**src/rtl/serial_add_sub_if.sv**
```systemverilog
// serial_add_sub_if: start/operand request and busy/done/result response bundle
interface serial_add_sub_if #(parameter int WIDTH = 8);
    logic             start_i;
    logic             sub_i;
    logic             cin_i;
    logic [WIDTH-1:0] a_i;
    logic [WIDTH-1:0] b_i;
    logic             busy_o;
    logic             done_o;
    logic [WIDTH-1:0] sum_o;
    logic             cout_o;
    logic             ovf_o;
    modport master (output start_i, sub_i, cin_i, a_i, b_i,
                    input  busy_o, done_o, sum_o, cout_o, ovf_o);
    modport slave  (input  start_i, sub_i, cin_i, a_i, b_i,
                    output busy_o, done_o, sum_o, cout_o, ovf_o);
endinterface

```
**src/rtl/serial_add_sub.sv**
```systemverilog
// serial_add_sub: multi-cycle add/subtract, DIGIT bits per clock through a registered carry
module serial_add_sub #(
    parameter int WIDTH = 8,
    parameter int DIGIT = 1
) (
    input  logic             clk,
    input  logic             reset,
    serial_add_sub_if.slave  bus
);
    localparam int STEPS = WIDTH / DIGIT;
    localparam int CW    = (STEPS > 1) ? $clog2(STEPS) : 1;
    typedef enum logic [1:0] {IDLE, RUN, DONE} state_t;
    state_t           state_q;
    logic [WIDTH-1:0] opa_q, opb_q, res_q, sum_q;
    logic             carry_q, busy_q, done_q, cout_q, ovf_q;
    logic [CW-1:0]    cnt_q;
    logic [DIGIT:0]   dsum_d;
    logic             cmsb_d, last_d;
    logic [WIDTH+DIGIT-1:0] cat_d;
    logic [WIDTH-1:0] shift_d;
    assign dsum_d  = {1'b0, opa_q[DIGIT-1:0]} + {1'b0, opb_q[DIGIT-1:0]} + {{DIGIT{1'b0}}, carry_q};
    // carry into the digit's top bit, recovered from its sum bit
    assign cmsb_d  = dsum_d[DIGIT-1] ^ opa_q[DIGIT-1] ^ opb_q[DIGIT-1];
    assign cat_d   = {dsum_d[DIGIT-1:0], res_q};
    assign shift_d = cat_d[WIDTH+DIGIT-1:DIGIT];
    assign last_d  = cnt_q == CW'(STEPS - 1);
    always_ff @(posedge clk or posedge reset) begin
        if (reset) begin
            state_q <= IDLE;
            opa_q   <= '0;
            opb_q   <= '0;
            res_q   <= '0;
            sum_q   <= '0;
            carry_q <= 1'b0;
            cnt_q   <= '0;
            busy_q  <= 1'b0;
            done_q  <= 1'b0;
            cout_q  <= 1'b0;
            ovf_q   <= 1'b0;
        end else begin
            case (state_q)
                IDLE, DONE: begin
                    done_q  <= 1'b0;
                    busy_q  <= bus.start_i;
                    state_q <= bus.start_i ? RUN : IDLE;
                    if (bus.start_i) begin
                        opa_q   <= bus.a_i;
                        opb_q   <= bus.sub_i ? ~bus.b_i : bus.b_i;
                        carry_q <= bus.sub_i ^ bus.cin_i;
                        cnt_q   <= '0;
                    end
                end
                RUN: begin
                    res_q   <= shift_d;
                    opa_q   <= opa_q >> DIGIT;
                    opb_q   <= opb_q >> DIGIT;
                    carry_q <= dsum_d[DIGIT];
                    cnt_q   <= cnt_q + CW'(1);
                    if (last_d) begin
                        state_q <= DONE;
                        busy_q  <= 1'b0;
                        done_q  <= 1'b1;
                        sum_q   <= shift_d;
                        cout_q  <= dsum_d[DIGIT];
                        ovf_q   <= dsum_d[DIGIT] ^ cmsb_d;
                    end
                end
                default: state_q <= IDLE;
            endcase
        end
    end
    assign bus.busy_o = busy_q;
    assign bus.done_o = done_q;
    assign bus.sum_o  = sum_q;
    assign bus.cout_o = cout_q;
    assign bus.ovf_o  = ovf_q;
endmodule
```
**src/flat_wrapper.sv**
```systemverilog
// flat-port wrapper written by rule: the top's interface ports become plain ports
module serial_add_sub_flat 
#(
    parameter int WIDTH = 8,
    parameter int DIGIT = 1
)
  (clk, reset, bus_start_i, bus_sub_i, bus_cin_i, bus_a_i, bus_b_i, bus_busy_o, bus_done_o, bus_sum_o, bus_cout_o, bus_ovf_o);
  serial_add_sub_if #(.WIDTH(WIDTH)) bus_i ();
  input  logic clk;
  input  logic reset;
  input wire logic [$bits(bus_i.start_i)-1:0] bus_start_i;
  input wire logic [$bits(bus_i.sub_i)-1:0] bus_sub_i;
  input wire logic [$bits(bus_i.cin_i)-1:0] bus_cin_i;
  input wire logic [$bits(bus_i.a_i)-1:0] bus_a_i;
  input wire logic [$bits(bus_i.b_i)-1:0] bus_b_i;
  output wire logic [$bits(bus_i.busy_o)-1:0] bus_busy_o;
  output wire logic [$bits(bus_i.done_o)-1:0] bus_done_o;
  output wire logic [$bits(bus_i.sum_o)-1:0] bus_sum_o;
  output wire logic [$bits(bus_i.cout_o)-1:0] bus_cout_o;
  output wire logic [$bits(bus_i.ovf_o)-1:0] bus_ovf_o;
  assign bus_i.start_i = bus_start_i;
  assign bus_i.sub_i = bus_sub_i;
  assign bus_i.cin_i = bus_cin_i;
  assign bus_i.a_i = bus_a_i;
  assign bus_i.b_i = bus_b_i;
  assign bus_busy_o = bus_i.busy_o;
  assign bus_done_o = bus_i.done_o;
  assign bus_sum_o = bus_i.sum_o;
  assign bus_cout_o = bus_i.cout_o;
  assign bus_ovf_o = bus_i.ovf_o;
  serial_add_sub #(.WIDTH(WIDTH), .DIGIT(DIGIT)) u_core (.clk(clk), .reset(reset), .bus(bus_i));
endmodule
```
**config.mk**
```make
export PLATFORM = asap7
export DESIGN_NAME = serial_add_sub_flat
export DESIGN_NICKNAME = d
export VERILOG_FILES = /design/src/rtl/serial_add_sub_if.sv /design/src/rtl/serial_add_sub.sv /design/src/flat_wrapper.sv
export SDC_FILE = /design/constraint.sdc
export NUM_CORES = 1
export LEC_CHECK = 0
export ABC_AREA = 1
export BUFFER_PORTS_ARGS = -buffer_cell BUFx2_ASAP7_75t_R
export CELL_PAD_IN_SITES_DETAIL_PLACEMENT = 1
export CELL_PAD_IN_SITES_GLOBAL_PLACEMENT = 1
export CORE_ASPECT_RATIO = 0.7
export CORE_UTILIZATION = 47
export CORNER = BC
export DETAILED_ROUTE_END_ITERATION = 6
export GPL_ROUTABILITY_DRIVEN = 0
export GPL_TIMING_DRIVEN = 0
export HOLD_SLACK_MARGIN = 5.0
export PLACE_DENSITY = 0.88
export SETUP_SLACK_MARGIN = 2.0
export SYNTH_ARGS = -nofsm -noshare
export SYNTH_HDL_FRONTEND = slang
export SYNTH_SLANG_ARGS = --single-unit
export TNS_END_PERCENT = 50
```
**constraint.sdc**
```tcl
# times in ps, capacitances in fF
create_clock -name clk -period 240 [get_ports clk]
set_clock_uncertainty 20 [all_clocks]
set_input_delay 48 -clock clk [delete_from_list [all_inputs] [get_ports clk]]
set_output_delay 48 -clock clk [all_outputs]
set_load 5 [all_outputs]
```
==> flow_metrics.env, run 1 <==
export IMPL_path_clk_slew_ps=29
export IMPL_min_from="bus_a_i[3]"
export IMPL_slowest_delay_ps=65
export IMPL_end_kind="register"
export IMPL_stdcell_count=368
export IMPL_ant_nets=0
export IMPL_routed_wl_um=586
export IMPL_worstSetupStartpoint="u_core.state_q[0]$_DFFE_PP0P_"
export IMPL_fin_nets=337
export IMPL_hold_path_class="in2reg"
export IMPL_port_buffers=31
export IMPL_fmax_ghz=5.10
export IMPL_critical_path_class="reg2reg"
export IMPL_cts_tree="done"
export IMPL_clock_latency_ps=40
export IMPL_rrSetupSlack_ps=44
export IMPL_vias=2100
export IMPL_synth_xor_area_share_pct=5.08
export IMPL_initial_core_util_pct=48.4
export IMPL_hpwlAfterDp_um=444
export IMPL_grt_max_degree=42
export IMPL_synth_simple_gate_area_share_pct=29.1
export IMPL_crit_fanout=8
export IMPL_synthToLayoutAreaGrowth_pct=19.6
export IMPL_finalPower_w=0.00143
export IMPL_fin_ws_ps=43.7
export IMPL_critPathSlowestCell="DFFASRHQNx1"
export IMPL_r2r_cells=5
export IMPL_drive_above_1_share_pct=24.7
export IMPL_peakVddDrop_mv=10.1
export IMPL_synth_fa_ha_area_share_pct=0.588
export IMPL_cts_buffers=5
export IMPL_cp_data_required_time_ps=246
export IMPL_hold_path_cell_count=4
export IMPL_critPathLaunchType="register"
export IMPL_powerDensity_nw_per_um2=34500
export IMPL_maxSlewViolCount=0
export IMPL_n_fill_cell=521
export IMPL_crit_top_cell="NAND2x1"
export IMPL_setup_viol=0
export IMPL_ys_seq_area_share_pct=44.8
export IMPL_synth_seq_cells=41
export IMPL_place_ws_ps=48.2
export IMPL_p_leak_nw=19.8
export IMPL_grt_first_pass_wirelength_um=991
export IMPL_rows=26
export IMPL_yosys_warnings=1
export IMPL_avgSynthCellArea_um2=0.152
export IMPL_crit_chain="NAND2x2, INVx3, NOR2x2, NAND2x1, NAND2x1"
export IMPL_cts_sinks=41
export IMPL_diodes=0
export IMPL_ctsResizeCount=0
export IMPL_setup_tns_ps=0
export IMPL_async_flop_share_pct=100
export IMPL_grt_util_all_layers_pct=6.86
export IMPL_postSynthCellCount=229
export IMPL_r2r_start="u_core.state_q[0]$_DFFE_PP0P_"
export IMPL_syn_area_um2=34.7
export IMPL_post_place_cells=352
export IMPL_fp_dieArea_um2=113
export IMPL_relSlewSlack_pct=19.4
export IMPL_tightest_slew_ps=258
export IMPL_vias_per_cell=5.71
export IMPL_synth_compound_area_share_pct=10.7
export IMPL_synthDistinctLibCells=24
export IMPL_htree_levels=2
export IMPL_drc_errors=0
export IMPL_fp_dieW_um=12.3
export IMPL_final_min_clock_period_ps=196
export IMPL_synth_top_flop_cell="DFFASRHQNx1"
export IMPL_clock_path_buffers=2
export IMPL_worstPathArrival_ps=202
export IMPL_io_pins=33
export IMPL_cts_root_buf="BUFx2"
export IMPL_rsz0062_at_grt="false"
export IMPL_outcome="complete, no violations"
export IMPL_grt_pass1_vias=2088
export IMPL_wl_per_cell_um=1.59
export IMPL_coreArea_um2=71.6
export IMPL_drt_iter0_markers=29
export IMPL_cap_violations=0
export IMPL_first_pass_iters=3
export IMPL_period_share_pct=81.8
export IMPL_die_y_um=9.19
export IMPL_grt_overflow=0
export IMPL_mostFrequentLayoutCells="46 x NAND2x1, 46 x BUFx2, 42 x INVx1"
export IMPL_synth_comb_area_leader="simple AND/OR/NAND/NOR gates"
export IMPL_hold_viol=0
[worst paths after layout]
| kind | end |
|---|---|
| max | u_core.opa_q[6]$_DFFE_PP0P_ |
| min | u_core.opa_q[3]$_DFFE_PP0P_ |
| max reg2reg | u_core.opa_q[6]$_DFFE_PP0P_ |
| min reg2reg | u_core.opb_q[7]$_DFFE_PP0P_ |
| max in group asynchronous | u_core.opa_q[7]$_DFFE_PP0P_ |
| min in group asynchronous | u_core.opa_q[0]$_DFFE_PP0P_ |
[worst max-delay path, delay by kind of cell (launching register included)]
| family | cells | cell delay [ps] |
|---|---|---|
| DFF | 1 | 65 |
| and+or+nand+nor | 4 | 76 |
| buffers and inverters | 1 | 19 |
[layout make-up]
type | instances | area, um^2 | share of cell area, %
clock buffers | 7 | 0.612 | 1.48
repair buffers | 39 | 2.84 | 6.85
inverters | 44 | 1.97 | 4.74
tie cells | 41 | 1.79 | 4.32
plain buffers | 12 | 1.36 | 3.27
clock inverters | 1 | 0.0729 | 0.176
multi-input cells | 131 | 15.8 | 38.1
flip-flops and latches | 41 | 15.5 | 37.5
well taps | 52 | 1.52 | 3.65
[per-layer routing]
metal | GRT usage [%] | vias to the layer above | wire length [um]
M7 | 0 | - | 0
M6 | 0 | 0 | 0
M5 | 2.01 | 0 | 18
M4 | 2.47 | 20 | 39
M3 | 13.0 | 63 | 284
M2 | 16.1 | 1190 | 244
M1 | - | 827 | -
[stage by stage]
stage / instance area [um^2] / utilization [%] / hold WS, ps
after detailed placement: 40.2 / 56.1 / 17.3
after global placement: 40.2 / 56.1 / 17.2
final: 41.5 / 57.9 / 6.34
after CTS: 41.5 / 57.9 / 5.63
after floorplan: 36.5 / - / 16.2
after global routing: 41.5 / 57.9 / 5.03
[power by group]
group | internal (W) | switching (W)
combinational | 0.000302 | 0.000538
sequential | 0.000402 | 0.0000539
clock | 0.0000546 | 0.0000840
total | 0.000758 | 0.000675
[sequential cells by signal (all words and copies together) (netlist names)]
signal / flops
u_core.bus.done_o: 1
u_core.bus.sum_o: 8
u_core.opa_q: 8
u_core.res_q: 7
u_core.opb_q: 8
u_core.state_q: 2
u_core.bus.busy_o: 1
u_core.cnt_q: 3
u_core.carry_q: 1
u_core.bus.ovf_o: 1
u_core.bus.cout_o: 1
[repair_timing]
| item | CTS | global route |
|---|---|---|
| hold buffers | 8 | 0 |
| setup buffers | 0 | 0 |
| hold endpoints to repair | 8 | 0 |
[cells by family after synthesis]
family,count (synthesis)
AO/OA/AOI/OAI,31
adder cells (fa/ha/maj),1
other,1
XOR/XNOR,11
flip-flops,41
buffers and inverters,56
AND/OR/NAND/NOR,88
[cell usage after synthesis, types with 2 or more instances]
master | number | share of area (%)
OAI22x1 | 4 | 1.7
BUFx3 | 4 | 1.0
DFFASRHQNx1 | 41 | 45
XOR2x2 | 9 | 4.2
BUFx4f | 3 | 1.0
INVx1 | 42 | 5.3
AO21x1 | 7 | 1.8
OAI21x1 | 11 | 3.7
NAND2x2 | 2 | 0.84
XNOR2x2 | 2 | 0.92
NOR2x2 | 2 | 0.84
AOI22x1 | 7 | 2.9
NOR2x1 | 10 | 2.5
BUFx6f | 4 | 1.7
NAND3x1 | 27 | 12
NAND2x1 | 46 | 12
No activity file was read; power rests on OpenSTA's default activity.
==> run 2, diff against run 1 <==
--- a/config.mk
+++ b/config.mk
@@ -10,13 +10,13 @@
 export CELL_PAD_IN_SITES_DETAIL_PLACEMENT = 1
 export CELL_PAD_IN_SITES_GLOBAL_PLACEMENT = 1
 export CORE_ASPECT_RATIO = 0.7
-export CORE_UTILIZATION = 47
+export CORE_UTILIZATION = 43
 export CORNER = BC
 export DETAILED_ROUTE_END_ITERATION = 6
 export GPL_ROUTABILITY_DRIVEN = 0
 export GPL_TIMING_DRIVEN = 0
 export HOLD_SLACK_MARGIN = 5.0
-export PLACE_DENSITY = 0.88
+export PLACE_DENSITY = 0.85
 export SETUP_SLACK_MARGIN = 2.0
 export SYNTH_ARGS = -nofsm -noshare
 export SYNTH_HDL_FRONTEND = slang
==> constraint.sdc (replaced) <==
# times in ps, capacitances in fF
create_clock -name clk -period 175 [get_ports clk]
set_clock_uncertainty 20 [all_clocks]
set_input_delay 35 -clock clk [delete_from_list [all_inputs] [get_ports clk]]
set_output_delay 35 -clock clk [all_outputs]
set_load 5 [all_outputs]
==> flow_metrics.env, run 2 (same netlist as run 1, synthesis figures left out) <==
export IMPL_hpwlAfterDp_um=435
export IMPL_first_pass_iters=2
export IMPL_maxSlewViolCount=0
export IMPL_fp_dieArea_um2=121
export IMPL_ant_nets=0
export IMPL_cap_violations=0
export IMPL_peakVddDrop_mv=17.9
export IMPL_register_area_um2=15.5
export IMPL_grt_util_all_layers_pct=7.02
export IMPL_cp_data_required_time_ps=184
export IMPL_wl_per_cell_um=1.68
export IMPL_worstPathArrival_ps=182
export IMPL_io_pins=33
export IMPL_vias=2324
export IMPL_path_clk_slew_ps=18
export IMPL_m3_wirelength_um=337
export IMPL_final_min_clock_period_ps=173
export IMPL_grt_max_degree=42
export IMPL_crit_fanout=10
export IMPL_rsz0062_at_grt="true"
export IMPL_hold_path_class="in2reg"
export IMPL_highest_layer="M5"
export IMPL_critPathLaunchType="register"
export IMPL_place_ws_ps=-13.4
export IMPL_fin_ws_ps=2.38
export IMPL_fin_nets=370
export IMPL_wl_m4_um=38
export IMPL_port_buffers=31
export IMPL_powerDensity_nw_per_um2=49600
export IMPL_clock_path_buffers=2
export IMPL_fmax_ghz=5.79
export IMPL_coreArea_um2=77.9
export IMPL_tightest_slew_ps=267
export IMPL_rows=27
export IMPL_synthToLayoutAreaGrowth_pct=31.1
export IMPL_grt_overflow=0
export IMPL_drc_errors=0
export IMPL_routed_wl_um=677
export IMPL_period_share_pct=98.6
export IMPL_m2Wirelength_um=283
export IMPL_drive_above_1_share_pct=34.7
export IMPL_p_leak_nw=23.2
export IMPL_relSlewSlack_pct=16.4
export IMPL_die_y_um=9.52
export IMPL_end_kind="register"
export IMPL_hold_viol=0
export IMPL_finalPower_w=0.00226
export IMPL_cts_sinks=41
export IMPL_cts_buffers=5
export IMPL_mostFrequentLayoutCells="48 x BUFx2, 45 x NAND2x1, 41 x DFFASRHQNx1, 41 x TIEHIx1, 33 x INVx1"
export IMPL_cts_root_buf="BUFx4"
export IMPL_rrSetupSlack_ps=2
export IMPL_setup_viol=0
export IMPL_htree_levels=2
export IMPL_grt_pass1_vias=2316
export IMPL_outcome="complete, no violations"
export IMPL_critical_path_class="reg2reg"
export IMPL_initial_core_util_pct=44.5
export IMPL_layout_cells_most_common="BUFx2"
export IMPL_drt_iter0_markers=14
export IMPL_clock_latency_ps=42
export IMPL_diodes=0
export IMPL_fp_dieW_um=12.7
export IMPL_multi_input_area_um2=15.8
export IMPL_grt_first_pass_wirelength_um=1090
export IMPL_n_fill_cell=545
export IMPL_vias_per_cell=5.77
export IMPL_cts_tree="done"
-- run 2: cell count changes in the layout (fill, tap and decap cells not counted), sizes merged --
cell / change
INV: -1
BUF: +34
-- run 2: layout make-up --
| type | instances | area share [%] |
|---|---|---|
| multi-input combinational | 131 | 34.9 |
| sequential | 41 | 34.2 |
| timing repair buffer | 72 | 12.8 |
| inverter | 44 | 4.68 |
| tie | 41 | 3.94 |
| buffer | 12 | 3.69 |
| tap | 54 | 3.46 |
| clock buffer | 8 | 2.40 |
-- run 2: repair_timing --
| action | in CTS | in global routing |
|---|---|---|
| endpoints found under the hold margin | 17 | 0 |
| setup endpoints to repair | 37 | 40 |
| gates resized for setup | 3 | 29 |
| setup buffers | 9 | 4 |
| hold buffers | 28 | 0 |
| pin swaps | 3 | 11 |
-- run 2: through the flow --
step	TNS (ps)	instances	cell area, um^2	utilization [%]	hold WS [ps]
floorplan	0	269	36.5	-	14.5
global placement	-204	354	40.3	51.7	17.2
detailed placement	-255	354	40.3	51.7	17.4
CTS	0	399	44.3	56.8	5.19
global route	-7.75	403	45.5	58.3	5.81
finish	0	403	45.5	58.3	5.79
-- run 2: report_power, final --
part | switching, W | internal (W) | leakage (nW)
clock | 0.000118 | 0.000158 | 0.913
sequential | 0.0000753 | 0.000552 | 4.57
combinational | 0.000792 | 0.000560 | 17.7
total | 0.000985 | 0.00127 | 23.2
-- run 2: worst paths after layout --
path | end | depth (start not counted) | from
setup / recovery | u_core.bus.sum_o[7]$_DFFE_PP0P_ | 7 | u_core.state_q[0]$_DFFE_PP0P_
hold / removal | u_core.opa_q[2]$_DFFE_PP0P_ | 5 | bus_a_i[2]
setup reg to reg | u_core.bus.sum_o[7]$_DFFE_PP0P_ | 7 | u_core.state_q[0]$_DFFE_PP0P_
hold reg to reg | u_core.opb_q[7]$_DFFE_PP0P_ | 1 | u_core.opb_q[7]$_DFFE_PP0P_
max in group asynchronous | u_core.opa_q[6]$_DFFE_PP0P_ | 2 | reset
min in group asynchronous | u_core.opa_q[1]$_DFFE_PP0P_ | 2 | reset
-- run 2: critical path, cell delays in order, from the launching register on --
cell         delay, ps
DFFASRHQNx1         45
BUFx3               19
INVx3                8
NAND2x2             11
BUFx6f              18
BUFx12f             16
OAI21x1              8
NAND2x1             10
-- run 2: metal layers --
metal,vias up,track usage (%)
M1,893,-
M2,1324,16.2
M3,86,13.9
M4,21,2.19
M5,0,1.94
M6,0,0
M7,-,0
==> run 3, diff against run 2 <==
--- a/config.mk
+++ b/config.mk
@@ -10,13 +10,13 @@
 export CELL_PAD_IN_SITES_DETAIL_PLACEMENT = 1
 export CELL_PAD_IN_SITES_GLOBAL_PLACEMENT = 1
 export CORE_ASPECT_RATIO = 0.7
-export CORE_UTILIZATION = 43
+export CORE_UTILIZATION = 47
 export CORNER = BC
 export DETAILED_ROUTE_END_ITERATION = 6
 export GPL_ROUTABILITY_DRIVEN = 0
 export GPL_TIMING_DRIVEN = 0
 export HOLD_SLACK_MARGIN = 5.0
-export PLACE_DENSITY = 0.85
+export PLACE_DENSITY = 0.88
 export SETUP_SLACK_MARGIN = 2.0
 export SYNTH_ARGS = -nofsm -noshare
 export SYNTH_HDL_FRONTEND = slang
==> constraint.sdc (replaced) <==
# times in ps, capacitances in fF
create_clock -name clk -period 160 [get_ports clk]
set_clock_uncertainty 20 [all_clocks]
set_input_delay 32 -clock clk [delete_from_list [all_inputs] [get_ports clk]]
set_output_delay 32 -clock clk [all_outputs]
set_load 5 [all_outputs]
==> flow_metrics.env, run 3 (same netlist as run 1, synthesis figures left out) <==
export IMPL_rows=26
export IMPL_initial_core_util_pct=48.4
export IMPL_layout_cells_most_common="BUFx2"
export IMPL_fp_dieW_um=12.3
export IMPL_htree_levels=2
export IMPL_cts_tree="done"
export IMPL_path_clk_slew_ps=27
export IMPL_violations="setup timing"
export IMPL_critPathLaunchType="register"
export IMPL_cts_buffers=5
export IMPL_crit_chain="INVx2, FAx1, BUFx3, NOR2x1, AO21x1"
export IMPL_whs_ps=9.10
export IMPL_hpwlAfterDp_um=435
export IMPL_cap_violations=0
export IMPL_cp_data_required_time_ps=169
export IMPL_peakVddDrop_mv=17.0
export IMPL_gr_max_usage_layer="M2"
export IMPL_slowest_delay_ps=50
export IMPL_hold_viol=0
export IMPL_end_kind="register"
export IMPL_cp_num_buf_inv=2
export IMPL_grt_overflow=0
export IMPL_setup_viol=44
export IMPL_maxSlewViolCount=0
export IMPL_outcome="finished with violations"
export IMPL_vias=2568
export IMPL_m3_usage_pct=18.9
export IMPL_first_pass_iters=4
export IMPL_n_fill_cell=539
export IMPL_powerDensity_nw_per_um2=56100
export IMPL_wl_per_cell_um=1.97
export IMPL_routed_wl_um=846
export IMPL_grt_first_pass_wirelength_um=1280
export IMPL_io_pins=33
export IMPL_ant_nets=0
export IMPL_die_y_um=9.19
export IMPL_final_min_clock_period_ps=178
export IMPL_fmax_ghz=5.60
export IMPL_cts_sinks=41
export IMPL_drc_errors=0
export IMPL_diodes=0
export IMPL_drive_above_1_share_pct=43.2
export IMPL_critPathSlowestCell="DFFASRHQNx1"
export IMPL_vias_per_cell=5.99
export IMPL_use_m2_pct=19.9
export IMPL_worstPathArrival_ps=188
export IMPL_relSlewSlack_pct=17.4
export IMPL_critical_path_class="reg2reg"
export IMPL_mostFrequentLayoutCells="60 x BUFx2, 42 x NAND2x1, 41 x DFFASRHQNx1, 41 x TIEHIx1, 29 x BUFx3"
export IMPL_clock_latency_ps=42
export IMPL_cts_root_buf="BUFx2"
export IMPL_finalPower_w=0.00278
export IMPL_fp_dieArea_um2=113
export IMPL_p_leak_nw=27.1
export IMPL_grt_util_all_layers_pct=9.09
export IMPL_grt_max_degree=42
export IMPL_crit_fanout=2
export IMPL_cp_top_family="flip-flops"
export IMPL_fin_ws_ps=-18.5
export IMPL_hold_path_class="in2reg"
export IMPL_clock_path_buffers=2
export IMPL_port_buffers=31
export IMPL_rsz0062_at_grt="true"
export IMPL_period_share_pct=112
export IMPL_drt_iter0_markers=25
export IMPL_tightest_slew_ps=264
export IMPL_use_m4_pct=2.68
export IMPL_fin_nets=398
export IMPL_synthToLayoutAreaGrowth_pct=42.6
export IMPL_coreArea_um2=71.6
export IMPL_grt_pass1_vias=2519
run 3: cell count changes in the layout (fill, tap and decap cells not counted), moves of 4 or more:
cell    change
BUFx6f     +20
BUFx2      +12
BUFx4       -5
INVx1       -5
INVx2       +5
NOR2x1      -4
NOR2x2      +4
run 3: timing repair:
action | in CTS | in global routing
gates cloned | 4 | 0
setup buffers | 20 | 10
hold buffers | 34 | 1
pin swaps | 25 | 7
hold endpoints to repair | 17 | 1
endpoints found under the setup margin | 53 | 53
resized for setup | 59 | 24
run 3: final timing paths:
path | start | to | slack, ps | depth (start not counted)
min in group asynchronous | reset | u_core.bus.cout_o$_DFFE_PP0P_ | 32 | 2
worst max-delay path | u_core.carry_q$_DFFE_PP0P_ | u_core.res_q[7]$_DFFE_PP0P_ | -18 | 5
worst max register to register | u_core.carry_q$_DFFE_PP0P_ | u_core.res_q[7]$_DFFE_PP0P_ | -18 | 5
worst min register to register | u_core.opa_q[7]$_DFFE_PP0P_ | u_core.opa_q[7]$_DFFE_PP0P_ | 19 | 1
max in group asynchronous | reset | u_core.res_q[4]$_DFFE_PP0P_ | 43 | 2
worst min-delay path | bus_start_i | u_core.state_q[0]$_DFFE_PP0P_ | 9 | 4
run 3: through the flow:
stage / setup TNS (ps) / setup WS, ps / cells / cell area (um^2) / utilization, %
final: -259 / -18.5 / 429 / 49.5 / 69.1
after global routing: -426 / -19.1 / 429 / 49.5 / 69.1
after global placement: -746 / -25.9 / 352 / 40.4 / 56.3
after CTS: -171 / -9.28 / 418 / 47.9 / 66.8
after floorplan: -427 / -14.7 / 269 / 36.6 / -
after detailed placement: -782 / -26.8 / 352 / 40.4 / 56.3
run 3: worst reg2reg max path, stage delays in order (launching register included):
cell,delay (ps)
DFFASRHQNx1,50
INVx2,12
FAx1,42
BUFx3,22
NOR2x1,8
AO21x1,13
run 3: cell type report:
class	count	area, um^2	area share, %
buffer	12	1.91	3.86
clock buffer	8	0.948	1.92
inverter	44	2.22	4.48
multi-input combinational	131	16.5	33.4
sequential	41	15.5	31.4
tap	52	1.52	3.06
tie	41	1.79	3.62
timing repair buffer	100	9.04	18.3
run 3: power by group:
| group | switching, W | internal, W |
|---|---|---|
| combinational | 0.000990 | 0.000813 |
| clock | 0.000131 | 0.000141 |
| sequential | 0.0000984 | 0.000602 |
| total | 0.00122 | 0.00156 |
run 3: layer usage:
metal  routed length [um]  vias up  part of all wire, %
M1                      -      947                    -
M2                    311     1471                   37
M3                    452      125                   53
M4                     60       25                  7.1
M5                     21        0                  2.5
M6                      0        0                    0
M7                      0        -                    0
